`config.mk`:
```
export PLATFORM = ihp-sg13g2
export DESIGN_NAME = huff_freq_count
export DESIGN_NICKNAME = d
export VERILOG_FILES = /design/src/rtl/huff_freq_count.sv
export SDC_FILE = /design/constraint.sdc
export NUM_CORES = 1
export LEC_CHECK = 0
export BUFFER_PORTS_ARGS = -buffer_cell sg13g2_buf_2
export CORE_MARGIN = 20
export CORE_UTILIZATION = 35
export DETAILED_ROUTE_END_ITERATION = 10
export MAX_ROUTING_LAYER = Metal4
export PLACE_DENSITY_LB_ADDON = 0.2
export SLEW_MARGIN = 15
export SYNTH_ARGS = -nofsm -noshare
export SYNTH_HDL_FRONTEND = slang
export SYNTH_SLANG_ARGS = --single-unit
export TNS_END_PERCENT = 10
```
`constraint.sdc`:
```
create_clock -name clock -period 1.8 [get_ports clock]
set_clock_uncertainty 0.2 [all_clocks]
set_input_delay 0.09 -clock clock [delete_from_list [all_inputs] [get_ports clock]]
set_output_delay 0.09 -clock clock [all_outputs]
set_load 0.05 [all_outputs]
```
`src/rtl/huff_freq_count.sv`:
```
// Per-block symbol histogram for a Huffman tree builder.
// Counts DEPTH symbol lanes, then presents one block to the sorter.
module huff_freq_count #(
  parameter int DEPTH     = 8,
  parameter int WIDTH     = 8,
  parameter int SYM_W     = 3,
  parameter int BLOCK_LEN = 255
) (
  input  logic                   clock,
  input  logic                   rstn,
  input  logic [SYM_W-1:0]       sym_in,
  input  logic                   sym_valid,
  input  logic                   sym_last,
  output logic                   sym_ready,
  output logic [DEPTH*WIDTH-1:0] out_data,
  output logic [DEPTH*WIDTH-1:0] out_probab,
  output logic [WIDTH-1:0]       out_total,
  output logic                   valid,
  input  logic                   ready
);

  typedef enum logic [1:0] {
    IDLE,
    COUNT,
    PRESENT
  } state_t;

  localparam logic [WIDTH-1:0] LP_LEN = WIDTH'(BLOCK_LEN);

  state_t           r_state;
  state_t           w_next;
  logic [WIDTH-1:0] r_cnt [DEPTH];
  logic [WIDTH-1:0] r_total;
  logic [WIDTH-1:0] w_total_inc;
  logic             w_accept;
  logic             w_final;
  logic             w_hs;

  assign w_accept    = sym_valid && (r_state == COUNT);
  assign w_total_inc = r_total + WIDTH'(1);
  assign w_final     = w_accept &&
                       (sym_last || (w_total_inc == LP_LEN));
  assign w_hs        = (r_state == PRESENT) && ready;

  always_ff @(posedge clock or negedge rstn) begin
    if (!rstn) begin
      r_state <= IDLE;
    end else begin
      r_state <= w_next;
    end
  end

  always_comb begin
    w_next = r_state;
    unique case (r_state)
      IDLE:    w_next = COUNT;
      COUNT:   if (w_final) w_next = PRESENT;
      PRESENT: if (w_hs) w_next = COUNT;
      default: w_next = IDLE;
    endcase
  end

  // Handshake clears the histogram so the next block starts from zero.
  always_ff @(posedge clock or negedge rstn) begin
    if (!rstn) begin
      r_total <= '0;
      for (int i = 0; i < DEPTH; i++) begin
        r_cnt[i] <= '0;
      end
    end else if (w_hs) begin
      r_total <= '0;
      for (int i = 0; i < DEPTH; i++) begin
        r_cnt[i] <= '0;
      end
    end else if (w_accept) begin
      r_total <= w_total_inc;
      for (int i = 0; i < DEPTH; i++) begin
        if (sym_in == SYM_W'(i)) begin
          r_cnt[i] <= r_cnt[i] + WIDTH'(1);
        end
      end
    end
  end

  assign sym_ready = (r_state == COUNT);
  assign valid     = (r_state == PRESENT);
  assign out_total = r_total;

  for (genvar g = 0; g < DEPTH; g++) begin : g_lane
    assign out_data[g*WIDTH +: WIDTH]   = WIDTH'(g);
    assign out_probab[g*WIDTH +: WIDTH] = r_cnt[g];
  end

endmodule

```
`ihp-sg13g2_excerpts/config.mk`:
```
# Some lines of ihp-sg13g2/config.mk
# The design's config.mk overrides what is set with ?=.
export DONT_USE_CELLS += \
sg13g2_lgcp_1 \
sg13g2_sighold \
sg13g2_slgcp_1 \
sg13g2_dfrbp_2
export CORE_MARGIN ?= 17.5
export PLACE_DENSITY ?= 0.65
export MIN_ROUTING_LAYER    ?= Metal2
export MAX_ROUTING_LAYER    ?= Metal5
```
`ihp-sg13g2_excerpts/tech.lef`:
```
# Some lines of ihp-sg13g2/lef/sg13g2_tech.lef
LAYER Metal2
  TYPE ROUTING ;
  DIRECTION VERTICAL ;
  PITCH 0.48 ;
  WIDTH 0.20 ;
END Metal2
LAYER Metal3
  TYPE ROUTING ;
  DIRECTION HORIZONTAL ;
  PITCH 0.42 ;
  WIDTH 0.20 ;
END Metal3
LAYER Metal4
  TYPE ROUTING ;
  DIRECTION VERTICAL ;
  PITCH 0.48 ;
  WIDTH 0.20 ;
END Metal4
LAYER Metal5
  TYPE ROUTING ;
  DIRECTION HORIZONTAL ;
  PITCH 0.42 ;
  WIDTH 0.20 ;
END Metal5
# Some lines of ihp-sg13g2/lef/sg13g2_stdcell.lef
SITE CoreSite
  CLASS CORE ;
  SIZE 0.48 BY 3.78 ;
END CoreSite
```
`ihp-sg13g2_excerpts/setRC.tcl`:
```
# Some lines of ihp-sg13g2/setRC.tcl
# Resistance in kohm and capacitance in pF, per um of wire. Final timing uses extracted values instead.
set_layer_rc -layer Metal2 -resistance 2.53519E-03 -capacitance 1.69121E-04
set_layer_rc -layer Metal3 -resistance 1.54329E-03 -capacitance 1.82832E-04
set_layer_rc -layer Metal4 -resistance 6.31424E-04 -capacitance 1.66454E-04
set_layer_rc -layer Metal5 -resistance 6.84051E-04 -capacitance 8.57431E-05
set_wire_rc -signal -resistance 2.07259E-03 -capacitance 1.73072E-04
set_wire_rc -clock -resistance 2.48603E-03 -capacitance 1.44812E-04
```
`ihp-sg13g2_excerpts/cells.lib`:
```
/* An excerpt, not the whole library; the values are those that the flow read. It holds, for a
   selection of cell families, the type with the most total area after synthesis of run 1. Some
   cells of the worst setup path after synthesis of run 1 are included. Some of that path's arcs
   have their delay table, with only the index points near the path's slews and loads. Further
   tables are examples, with their first few index points only. Other cells, attributes and tables
   are omitted. */
/* ihp-sg13g2/lib/sg13g2_stdcell_typ_1p20V_25C.lib */
library (sg13g2_stdcell_typ_1p20V_25C) {
  delay_model : table_lookup;
  capacitive_load_unit (1,pf);
  leakage_power_unit : "1pW";
  time_unit : "1ns";
  voltage_unit : "1V";
  nom_temperature : 25;
  nom_voltage : 1.2;
  operating_conditions (sg13g2_stdcell_typ_1p20V_25C) {
    process : 1;
    temperature : 25;
    voltage : 1.2;
  }
  power_lut_template (POWER_7x7ds1) {
    variable_1 : input_transition_time;
    variable_2 : total_output_net_capacitance;
  }
  lu_table_template (TIMING_DELAY_7x7ds1) {
    variable_1 : input_net_transition;
    variable_2 : total_output_net_capacitance;
  }
  power_lut_template (passive_POWER_7x1ds1) {
    variable_1 : input_transition_time;
  }
  cell (sg13g2_and2_1) {
    area : 9.072;
    pin (X) {
      direction : "output";
      function : "(A*B)";
      timing () {
        related_pin : "B";
        timing_sense : positive_unate;
        timing_type : combinational;
        cell_rise (TIMING_DELAY_7x7ds1) {
          index_1 ("0.3294, 0.6408");
          index_2 ("0.001, 0.0234");
          values ( \
            "0.153264, 0.226618", \
            "0.194895, 0.275986" \
          );
        }
      }
    }
    pin (A) {
      direction : "input";
      capacitance : 0.00254256;
      rise_capacitance : 0.00254437;
      fall_capacitance : 0.00254074;
    }
    pin (B) {
      direction : "input";
      capacitance : 0.00253612;
      rise_capacitance : 0.0025895;
      fall_capacitance : 0.00248274;
    }
  }
  cell (sg13g2_buf_1) {
    area : 7.2576;
    cell_leakage_power : 110.317;
    pin (X) {
      direction : "output";
      function : "A";
      timing () {
        related_pin : "A";
        timing_sense : positive_unate;
        timing_type : combinational;
        cell_rise (TIMING_DELAY_7x7ds1) {
          index_1 ("0.0186, 0.0966");
          index_2 ("0.0234, 0.039");
          values ( \
            "0.115315, 0.158891", \
            "0.149228, 0.192875" \
          );
        }
      }
      internal_power () {
        related_pin : "A";
        rise_power (POWER_7x7ds1) {
          index_1 ("0.0186, 0.0966");
          index_2 ("0.001, 0.0234, 0.039");
          values ( \
            "0.00571442, 0.00612442, 0.00611389", \
            "0.00544305, 0.00577911, 0.00585591" \
          );
        }
      }
    }
    pin (A) {
      direction : "input";
      capacitance : 0.00226339;
      rise_capacitance : 0.00229273;
      fall_capacitance : 0.00223405;
    }
  }
  cell (sg13g2_buf_2) {
    area : 9.072;
    pin (X) {
      direction : "output";
      function : "A";
      timing () {
        related_pin : "A";
        timing_sense : positive_unate;
        timing_type : combinational;
        cell_rise (TIMING_DELAY_7x7ds1) {
          index_1 ("0.0186, 0.0966");
          index_2 ("0.001, 0.0468");
          values ( \
            "0.0560683, 0.126202", \
            "0.0935084, 0.164723" \
          );
        }
      }
    }
    pin (A) {
      direction : "input";
      capacitance : 0.00261926;
      rise_capacitance : 0.002663;
      fall_capacitance : 0.00257552;
    }
  }
  cell (sg13g2_buf_8) {
    area : 23.5872;
    pin (X) {
      direction : "output";
      function : "A";
      timing () {
        related_pin : "A";
        timing_sense : positive_unate;
        timing_type : combinational;
        cell_rise (TIMING_DELAY_7x7ds1) {
          index_1 ("0.0186, 0.0966, 0.174");
          index_2 ("0.001, 0.1872");
          values ( \
            "0.0558704, 0.128711", \
            "0.0936785, 0.167695", \
            "0.118276, 0.194256" \
          );
        }
      }
    }
    pin (A) {
      direction : "input";
      capacitance : 0.00856578;
      rise_capacitance : 0.00870885;
      fall_capacitance : 0.00842272;
    }
  }
  cell (sg13g2_dfrbpq_1) {
    area : 48.9888;
    cell_leakage_power : 510.516;
    pin (Q) {
      direction : "output";
      function : "IQ";
      timing () {
        related_pin : "CLK";
        timing_sense : non_unate;
        timing_type : rising_edge;
        cell_rise (TIMING_DELAY_7x7ds1) {
          index_1 ("0.0186, 0.0966");
          index_2 ("0.001, 0.0234");
          values ( \
            "0.156312, 0.221556", \
            "0.193883, 0.259702" \
          );
        }
      }
    }
    pin (CLK) {
      direction : "input";
      capacitance : 0.00276968;
      rise_capacitance : 0.00296935;
      fall_capacitance : 0.00253673;
      internal_power () {
        rise_power (passive_POWER_7x1ds1) {
          index_1 ("0.0186, 0.0966");
          values ( \
            "0.0110468, 0.0106605" \
          );
        }
      }
    }
    pin (D) {
      direction : "input";
      capacitance : 0.00141962;
      rise_capacitance : 0.00140953;
      fall_capacitance : 0.00142972;
    }
    pin (RESET_B) {
      direction : "input";
      capacitance : 0.00508666;
      rise_capacitance : 0.00509659;
      fall_capacitance : 0.00507838;
    }
    ff (IQ,IQN) {
      clear : "RESET_B'";
      clocked_on : "CLK";
      next_state : "D";
    }
  }
  cell (sg13g2_nor2_1) {
    area : 7.2576;
    pin (Y) {
      direction : "output";
      function : "!(A+B)";
      timing () {
        related_pin : "A";
        timing_sense : negative_unate;
        timing_type : combinational;
        cell_fall (TIMING_DELAY_7x7ds1) {
          index_1 ("0.0186, 0.0966, 0.174");
          index_2 ("0.001, 0.0234");
          values ( \
            "0.025147, 0.0766595", \
            "0.0514367, 0.123247", \
            "0.0665129, 0.158645" \
          );
        }
      }
    }
    pin (A) {
      direction : "input";
      capacitance : 0.00304068;
      rise_capacitance : 0.00301218;
      fall_capacitance : 0.00306918;
    }
    pin (B) {
      direction : "input";
      capacitance : 0.00291906;
      rise_capacitance : 0.00299277;
      fall_capacitance : 0.00284534;
    }
  }
  cell (sg13g2_nor2b_1) {
    area : 9.072;
    pin (Y) {
      direction : "output";
      function : "!(A+!B_N)";
      timing () {
        related_pin : "B_N";
        timing_sense : positive_unate;
        timing_type : combinational;
        cell_rise (TIMING_DELAY_7x7ds1) {
          index_1 ("0.0186, 0.0966");
          index_2 ("0.0234, 0.039, 0.0648");
          values ( \
            "0.203199, 0.292994, 0.441362", \
            "0.236985, 0.327056, 0.475574" \
          );
        }
      }
    }
    pin (A) {
      direction : "input";
      capacitance : 0.00292348;
      rise_capacitance : 0.00299738;
      fall_capacitance : 0.00284958;
    }
    pin (B_N) {
      direction : "input";
      capacitance : 0.00226593;
      rise_capacitance : 0.00229613;
      fall_capacitance : 0.00223574;
    }
  }
  cell (sg13g2_xnor2_1) {
    area : 14.5152;
    cell_leakage_power : 194.767;
    pin (Y) {
      direction : "output";
      function : "!(A^B)";
    }
    pin (A) {
      direction : "input";
      capacitance : 0.00562179;
      rise_capacitance : 0.00565498;
      fall_capacitance : 0.0055886;
    }
    pin (B) {
      direction : "input";
      capacitance : 0.00508831;
      rise_capacitance : 0.00510961;
      fall_capacitance : 0.00506701;
    }
  }
}
```
# Word-level counts from Yosys, hierarchy flattened
# Index checks and enable logic that the tools add are counted.
# W data, S select, Z words.
[op_classes]
add_sub_neg = 9
muxes = 15
n_reduce_logical = 24
n_eq_ne = 12
[ops]
columns = ["operator", "count"]
rows = [
  ["$mux W64", 2],
  ["$mux W8", 10],
  ["$add A8 B1 Y8 const B", 9],
  ["$reduce_and A2 Y1", 9],
  ["$reduce_bool A2 Y1", 9],
  ["$eq A3 B3 Y1 const B", 4],
  ["$eq A8 B8 Y1 const B", 1],
  ["$eq A3 B2 Y1 const B", 2],
  ["$pmux W2 S3", 1],
  ["$mux W2", 2],
  ["$ne A2 B1 Y1 const B", 2],
  ["$eq A3 B1 Y1 const B", 1],
  ["$logic_and A1 B1 Y1", 3],
  ["$logic_not A3 Y1", 1],
  ["$eq A2 B1 Y1 const B", 1],
  ["$eq A2 B2 Y1 const B", 1],
  ["$logic_not A2 Y1", 1],
  ["$logic_or A1 B1 Y1", 1],
]
[totals]
wordCells = 70
output_inout_bits = 138
inputBits = 8
ff_bits = 74

# Longest topological paths before layout
# Gate-level depths: netlist of run 1.
[logic_depth]
word_depth = 6
mapped_depth = 8
ltp_nobuf = 5

# Worst setup path after synthesis of run 1
# OpenSTA, ideal clock, no wires.
[synth_path]
path_type = "flip-flop to flip-flop"
start = "register r_state[1]"
end = "register r_cnt (netlist bit out_probab[0])"
t_arrival_ns = 1.149
slack_ns = 0.328
setup_ns = 0.124
path_buffers = 3
t_required_ns = 1.476
stages_incl_launch_ff = 7
path_cell_list = "dfrbpq_1 -> buf_8 -> nor2b_1 -> and2_1 -> buf_2 -> buf_1 -> nor2_1"
[synth_via]
elab_chain_len = 4
[synth_lines]
columns = ["item", "line", "text"]
rows = [
  ["start, declared", "30", "state_t r_state;"],
  ["start signal, assigned", "49", "r_state <= w_next;"],
  ["$eq A2 B2 Y1 (*)", "n/a", ""],
  ["via valid", "18", "output logic valid,"],
  ["$logic_and A1 B1 Y1 (*)", "43", "assign w_hs = (r_state == PRESENT) && ready;"],
  ["$reduce_bool A2 Y1 (no line)", "n/a", ""],
  ["$reduce_and A2 Y1 (no line)", "n/a", ""],
  ["end signal, assigned by index", "79", "r_cnt[i] <= r_cnt[i] + WIDTH'(1);"],
  ["end, declared", "32", "logic [WIDTH-1:0] r_cnt [DEPTH];"],
]
# Mark *: on every way through the listed nets, which the timed path passes. The rest lies on a longest branch.
# A chain may end at the register's enable or synchronous reset.

# Worst setup path after layout of run 1
[layout_path]
start = "input sym_in[2]"
end = "register r_cnt (netlist bit out_probab[31])"
[layout_via]
elab_chain_len = 3
[layout_lines]
columns = ["item", "line", "text"]
rows = [
  ["start, declared", "11", "input logic [SYM_W-1:0] sym_in,"],
  ["$eq A3 B2 Y1", "78", "if (sym_in == SYM_W'(i)) begin"],
  ["$reduce_bool A2 Y1 (no line)", "n/a", ""],
  ["$reduce_and A2 Y1 (no line)", "n/a", ""],
]
# Every way passes these cells.

# The excerpt's cells in the synthesized netlist of run 1
[synth_cells_by_type]
columns = ["lib_cell", "count", "total_area_um2"]
rows = [
  ["dfrbpq_1", 74, 3625.2],
  ["buf_1", 83, 602.4],
  ["xnor2_1", 27, 391.9],
  ["nor2_1", 34, 246.8],
  ["and2_1", 13, 117.9],
  ["buf_8", 3, 70.8],
  ["buf_2", 7, 63.5],
  ["nor2b_1", 3, 27.2],
  ["other types (27)", 257, 2498.4],
  ["all cells", 501, 7644.0],
]

# Slew, load and delay along the worst setup path after synthesis of run 1
# OpenSTA, ideal clock, no wires.
[synth_launch]
path_type = "flip-flop to flip-flop"
launch_clock_arrival_ns = 0.0000
[synth_path_arcs]
columns = ["lib_cell", "arc", "edges", "in_slew_ns", "fanout", "load_cap_pF", "cell_delay_ns"]
rows = [
  ["dfrbpq_1", "CLK->Q", "rise->rise", 0.0000, 1, 0.0087, 0.1698],
  ["buf_8", "A->X", "rise->rise", 0.0467, 8, 0.0211, 0.0774],
  ["nor2b_1", "B_N->Y", "rise->rise", 0.0254, 4, 0.0588, 0.4097],
  ["and2_1", "B->X", "rise->rise", 0.4921, 1, 0.0027, 0.1808],
  ["buf_2", "A->X", "rise->rise", 0.0380, 9, 0.0233, 0.0997],
  ["buf_1", "A->X", "rise->rise", 0.0589, 10, 0.0301, 0.1516],
  ["nor2_1", "A->Y", "rise->fall", 0.1309, 1, 0.0014, 0.0597],
]
[synth_path_end]
t_arrival_ns = 1.1487
t_required_ns = 1.4762
slack_ns = 0.3276

==> results of run 1 <==
[metrics by stage]
stage	power, W	worst slack (ns)	util (%)
2_1_floorplan	0.00380	0.328	-
3_3_place_gp	0.00415	0.337	39.4
3_5_place_dp	0.00417	0.296	39.4
4_1_cts	0.00612	0.175	43.8
5_1_grt	0.00630	0.113	43.8
6_report	0.00606	0.138	43.8
[registers in the layout, summed over array words and instances, names as in the netlist]
signal	count
out_probab	64
out_total	8
r_state	2
[repair_timing]
action,4_1_cts,5_1_grt
setup endpoints to repair,0,0
hold buffers,10,0
hold endpoints to repair,32,0
[cell usage in the layout, fill, tap and decap left out, types with 7 or more instances in the layout]
| cell | netlist | layout |
|---|---|---|
| o21ai_1 | 42 | 42 |
| nand3b_1 | 11 | 11 |
| and4_1 | 7 | 7 |
| nor3_1 | 10 | 10 |
| tielo | 1 | 52 |
| buf_16 | 0 | 16 |
| or3_1 | 12 | 12 |
| buf_1 | 83 | 34 |
| tiehi | 1 | 12 |
| or4_1 | 7 | 7 |
| dlygate4sd3_1 | 0 | 10 |
| nor4_1 | 9 | 9 |
| nand2_1 | 37 | 37 |
| xnor2_1 | 27 | 27 |
| and2_1 | 13 | 13 |
| buf_2 | 7 | 85 |
| a21oi_1 | 26 | 26 |
| nand3_1 | 13 | 13 |
| inv_1 | 28 | 34 |
| nand4_1 | 19 | 19 |
| a21o_1 | 13 | 13 |
| dfrbpq_1 | 74 | 74 |
| nor2_1 | 34 | 34 |
[final timing paths]
kind                                       startpoint                         end
max                                         sym_in[2]  out_probab[31]$_DFFE_PN0P_
min                        out_probab[63]$_DFFE_PN0P_  out_probab[63]$_DFFE_PN0P_
max reg2reg                    r_state[1]$_DFFE_PN0P_      r_state[1]$_DFFE_PN0P_
min reg2reg                out_probab[63]$_DFFE_PN0P_  out_probab[63]$_DFFE_PN0P_
max in group asynchronous                        rstn    out_total[5]$_DFFE_PN0P_
min in group asynchronous                        rstn   out_probab[3]$_DFFE_PN0P_
[cells by family after synthesis]
family | Yosys count | share of synthesized area, %
AND/OR/NAND/NOR | 189 | 24.1
multiplexers | 1 | 0.237
buffers and inverters | 124 | 12.2
flip-flops | 74 | 47.4
XOR/XNOR | 28 | 5.32
other | 2 | 0.190
AO/OA/AOI/OAI | 83 | 10.6
[power by group]
part | switching, W | internal [W]
clock network | 0.000570 | 0.00134
registers | 0.000223 | 0.00264
logic | 0.000938 | 0.000352
[metal layers]
metal,GRT usage (%),vias to the layer above
Metal1,-,1860
Metal2,15.2,1620
Metal3,11.1,18
Metal4,0,0
Metal5,-,-
[layout make-up]
type / instances / share of cell area, %
Multi-Input combinational cell: 301 / 33.1
Tie cell: 64 / 5.01
Sequential cell: 74 / 39.1
Inverter: 28 / 1.64
Clock buffer: 17 / 8.08
Clock inverter: 6 / 0.352
Timing Repair Buffer: 129 / 12.7
==> results.toml, run 1 <==
[final_layout]
nNetsFinal = 623
layout-drive-gt1-share_pct = 17.3
diodes = 0
fin_area_sq_um = 9280
register_area_sq_um = 3630
area_growth_pct = 21.4
stdcell_count = 619
fill_cells = 1303
multi_input_area_sq_um = 3070

[cts]
ctsResizeCount = 0
clock-sinks = 74
htree_levels = 4
cts_tree = "built"
clockBufferDepth = 2
clk_pin_slew_ns = 0.03
cts-root-buf = "buf_8"
cts_buffers = 17
clock_latency_ns = 0.30
post-cts-setup-buffer-count = 0

[critical_path]
r2r_setup_slack_ns = 0.18
path_buf_inv = 3
end_kind = "flip-flop"
cp_max_fo = 7
crit_cells = 7
start_kind = "input pin"
critical_path_arrival_ns = 1.63
crit_path_frequent_cell = "dlygate4sd3_1"
critical_path_class = "input pin to flip-flop"
slowest_stage = "dlygate4sd3_1"
cp_cell_sequence = "dlygate4sd3_1 -> buf_2 -> nand2b_1 -> dlygate4sd3_1 -> nor4_2 -> nand4_1 -> a21oi_1"
slowest_delay_ns = 0.39
cp.required_ns = 1.77
cpLargestDelayFamily = "buffers and inverters"
reg2reg_depth = 7

[floorplanning]
nWellTaps = 0
die_w_um = 188
core_sq_um = 21200
rows = 38
io_pins = 146
die_h_um = 188
dieArea_sq_um = 35300
initial_utilization_pct = 36.1

[timing]
rsz0062_at_grt = "false"
fin_crit_ns = 1.66
setup_viol = 0
drv_fanout = 1
setup_tns_ns = 0
slew_headroom_pct = 85.8
hold_viol_final = 0
fmax_ghz = 0.602
drv_slew = 0
holdWs_ns = 0.101
fin_crit_sh_pct = 92.3
tightest_slew_ns = 0.357

[drt]
drc_errors = 0
vias_per_cell = 5.65
drt_iter0_markers = 146
vias = 3498
routedWlPerCell_um = 27.2
drt_pre_antenna_iters = 4
metal2_length_mm = 8.59
final_antenna_net_count = 0
drt-total-wl_mm = 16.8
metal3_length_mm = 8.18
route.metal4.wl_um = 74
top_layer = "Metal4"

[place]
dp.cells = 586
io_buffer_count = 81
gp_congestion = 0.705
place_hpwl_mm = 13.3
place_area_sq_um = 8330

[outcome]
failed_checks = "max-fanout violations"
status = "finished with violations"

[pwr]
power_density_nw_per_um2 = 653
worst_ir_drop_vdd_mv = 6.03
p_leak_nw = 791

[logic_synthesis]
synth_area_per_cell_sq_um = 15.3
netlist_instances = 501
ys.flop_type = "dfrbpq_1"
yosysMostFrequentCell = "buf_1"
netlist_area_sq_um = 7640
synth-seq-area-share_pct = 47.4
synth_top_area_share_pct = 47.4
yosys.area.top_type = "dfrbpq_1"
ys_ff_latch = 74
synthTopCellsByCount = "buf_1 (83), dfrbpq_1 (74), o21ai_1 (42)"
yosys_warnings = 1
synth_area_leaders = "dfrbpq_1 (47%), buf_1 (7.9%), xnor2_1 (5.1%)"
ys_types = 35

[global_route]
grt_pass1_vias = 3705
grt_usage_pct = 8.98
grt_pass1_wl_mm = 25.7
antenna_found_initial = 0
grt_max_degree = 17
overflow = 0

[flow_run]
drv_cap = 0

[hold_path]
min_path_type = "flip-flop to flip-flop"
hold_path_depth = 1
Note: power is estimated with default switching activity, not from simulation.
==> inputs of run 2 (changes only) <==
Settings changed: RECOVER_POWER from default to 25.
==> run 2 against run 1 <==
Net effect:
- the run still ends with max-fanout violations unresolved
- power is 0.55% lower
- critical path depth stayed put
- global-route usage stayed put
- setup slack worse by 0.0030 ns
- die area stayed put
- utilization is 0.32 points lower
- critical endpoint unchanged
- largest cell class unchanged
- highest routed layer unchanged
==> results.toml, run 2 (synthesis gave the netlist of run 1 again) <==
[outcome]
status = "finished with violations"
failed_checks = "max-fanout violations"

[pwr]
p_total_w = 0.00603
p_sw_share_pct = 28.7
p_leak_nw = 792
combPwrFrac_pct = 20.9
p_int_w = 0.00430
power_density_nw_per_um2 = 654
netSwitchingPower_w = 0.00173
clockPowerShare_pct = 31.7
worst_ir_drop_vdd_mv = 6.03
seqPwrFrac_pct = 47.5

[timing]
setup_viol = 0
fmax_ghz = 0.601
fin_crit_ns = 1.66
rsz0062_at_grt = "false"
holdWs_ns = 0.101
tightest_slew_ns = 0.359
hold_viol_final = 0
drv_slew = 0
setup_ws_ns = 0.135
slew_headroom_pct = 85.7
fin_crit_sh_pct = 92.5
setup_tns_ns = 0
drv_fanout = 1

[drt]
vias = 3515
metal2_length_mm = 8.52
routedWlPerCell_um = 27.2
drt_pre_antenna_iters = 4
final_antenna_net_count = 0
top_layer = "Metal4"
metal3_length_mm = 8.21
route.metal4.wl_um = 98
drt_iter0_markers = 142
vias_per_cell = 5.68
drt-total-wl_mm = 16.8
drc_errors = 0

[critical_path]
cp_max_fo = 7
reg2reg_depth = 7
start_kind = "input pin"
end_kind = "flip-flop"
critical_path_class = "input pin to flip-flop"
critical_path_arrival_ns = 1.63
cp.required_ns = 1.77

[global_route]
grt_pass1_wl_mm = 25.7
grt_max_degree = 17
grt_usage_pct = 8.98
overflow = 0
antenna_found_initial = 0
grt_pass1_vias = 3705

[place]
gp_congestion = 0.705
place_area_sq_um = 8330
place_hpwl_mm = 13.3
io_buffer_count = 81
dp_slack_ns = 0.296

[final_layout]
fin_area_sq_um = 9210
fill_cells = 1310
final_common_cell = "dfrbpq_1"
multi_input_area_sq_um = 3070
largest_register_ffs = 64
register_area_sq_um = 3630
layout_common_cells = "dfrbpq_1 (74), buf_1 (71), tielo (52)"
area_growth_pct = 20.5
layout-drive-gt1-share_pct = 11.3
nNetsFinal = 623
diodes = 0

[cts]
cts-root-buf = "buf_8"
cts_tree = "built"
clock_latency_ns = 0.30
clk_pin_slew_ns = 0.03
clock-sinks = 74
clockBufferDepth = 2
cts_buffers = 17
post-cts-setup-buffer-count = 0
htree_levels = 4

[floorplanning]
die_w_um = 188
rows = 38
initial_utilization_pct = 36.1
die_h_um = 188
core_sq_um = 21200
nWellTaps = 0
dieArea_sq_um = 35300
io_pins = 146

[hold_path]
hold_path_depth = 1
min_path_type = "flip-flop to flip-flop"

[flow_run]
drv_cap = 0
## run 2: what timing repair did
action,in CTS,in global routing
gates resized for setup,0,0
endpoints found under the hold margin,32,0
hold buffers,10,0
## run 2: metrics by stage
| step | utilization [%] | std cells |
|---|---|---|
| 2_1_floorplan | - | 563 |
| 3_3_place_gp | 39.4 | 586 |
| 3_5_place_dp | 39.4 | 586 |
| 4_1_cts | 43.8 | 619 |
| 5_1_grt | 43.5 | 619 |
| 6_report | 43.5 | 619 |
## run 2: area by class of cell
class / count / area share [%]
multi-input combinational: 301 / 33.4
inverter: 28 / 1.65
tie: 64 / 5.04
timing repair buffer: 129 / 12.1
clock inverter: 6 / 0.355
sequential: 74 / 39.4
clock buffer: 17 / 8.14
## run 2: power by group through the flow
stage	clock network [W]	registers, W	logic [W]
floorplan	0	0.00329	0.000510
detailed placement	0	0.00289	0.00128
CTS	0.00195	0.00287	0.00130
global route	0.00202	0.00290	0.00135
global placement	0	0.00288	0.00128
finish	0.00191	0.00286	0.00126
## run 2: final timing paths
check	slack (ns)	start	end
min in group asynchronous	0.23	rstn	out_probab[3]$_DFFE_PN0P_
worst min register to register	0.10	out_probab[63]$_DFFE_PN0P_	out_probab[63]$_DFFE_PN0P_
worst max-delay path	0.14	sym_in[2]	out_probab[31]$_DFFE_PN0P_
worst min-delay path	0.10	out_probab[63]$_DFFE_PN0P_	out_probab[63]$_DFFE_PN0P_
worst max register to register	0.19	r_state[1]$_DFFE_PN0P_	r_state[1]$_DFFE_PN0P_
max in group asynchronous	0.61	rstn	out_total[5]$_DFFE_PN0P_
## run 2: worst max-delay path, cell delays in order
cell and delay (ns):
dlygate4sd3_1 0.36, buf_2 0.11, nand2b_1 0.10, dlygate4sd3_1 0.39
nor4_2 0.29, nand4_1 0.18, a21oi_1 0.10
## run 2: routing by layer
layer / vias to the layer above / global-route usage [%]
Metal1: 1860 / -
Metal2: 1630 / 15.2
Metal3: 25 / 11.1
Metal4: 0 / 0
Metal5: - / -
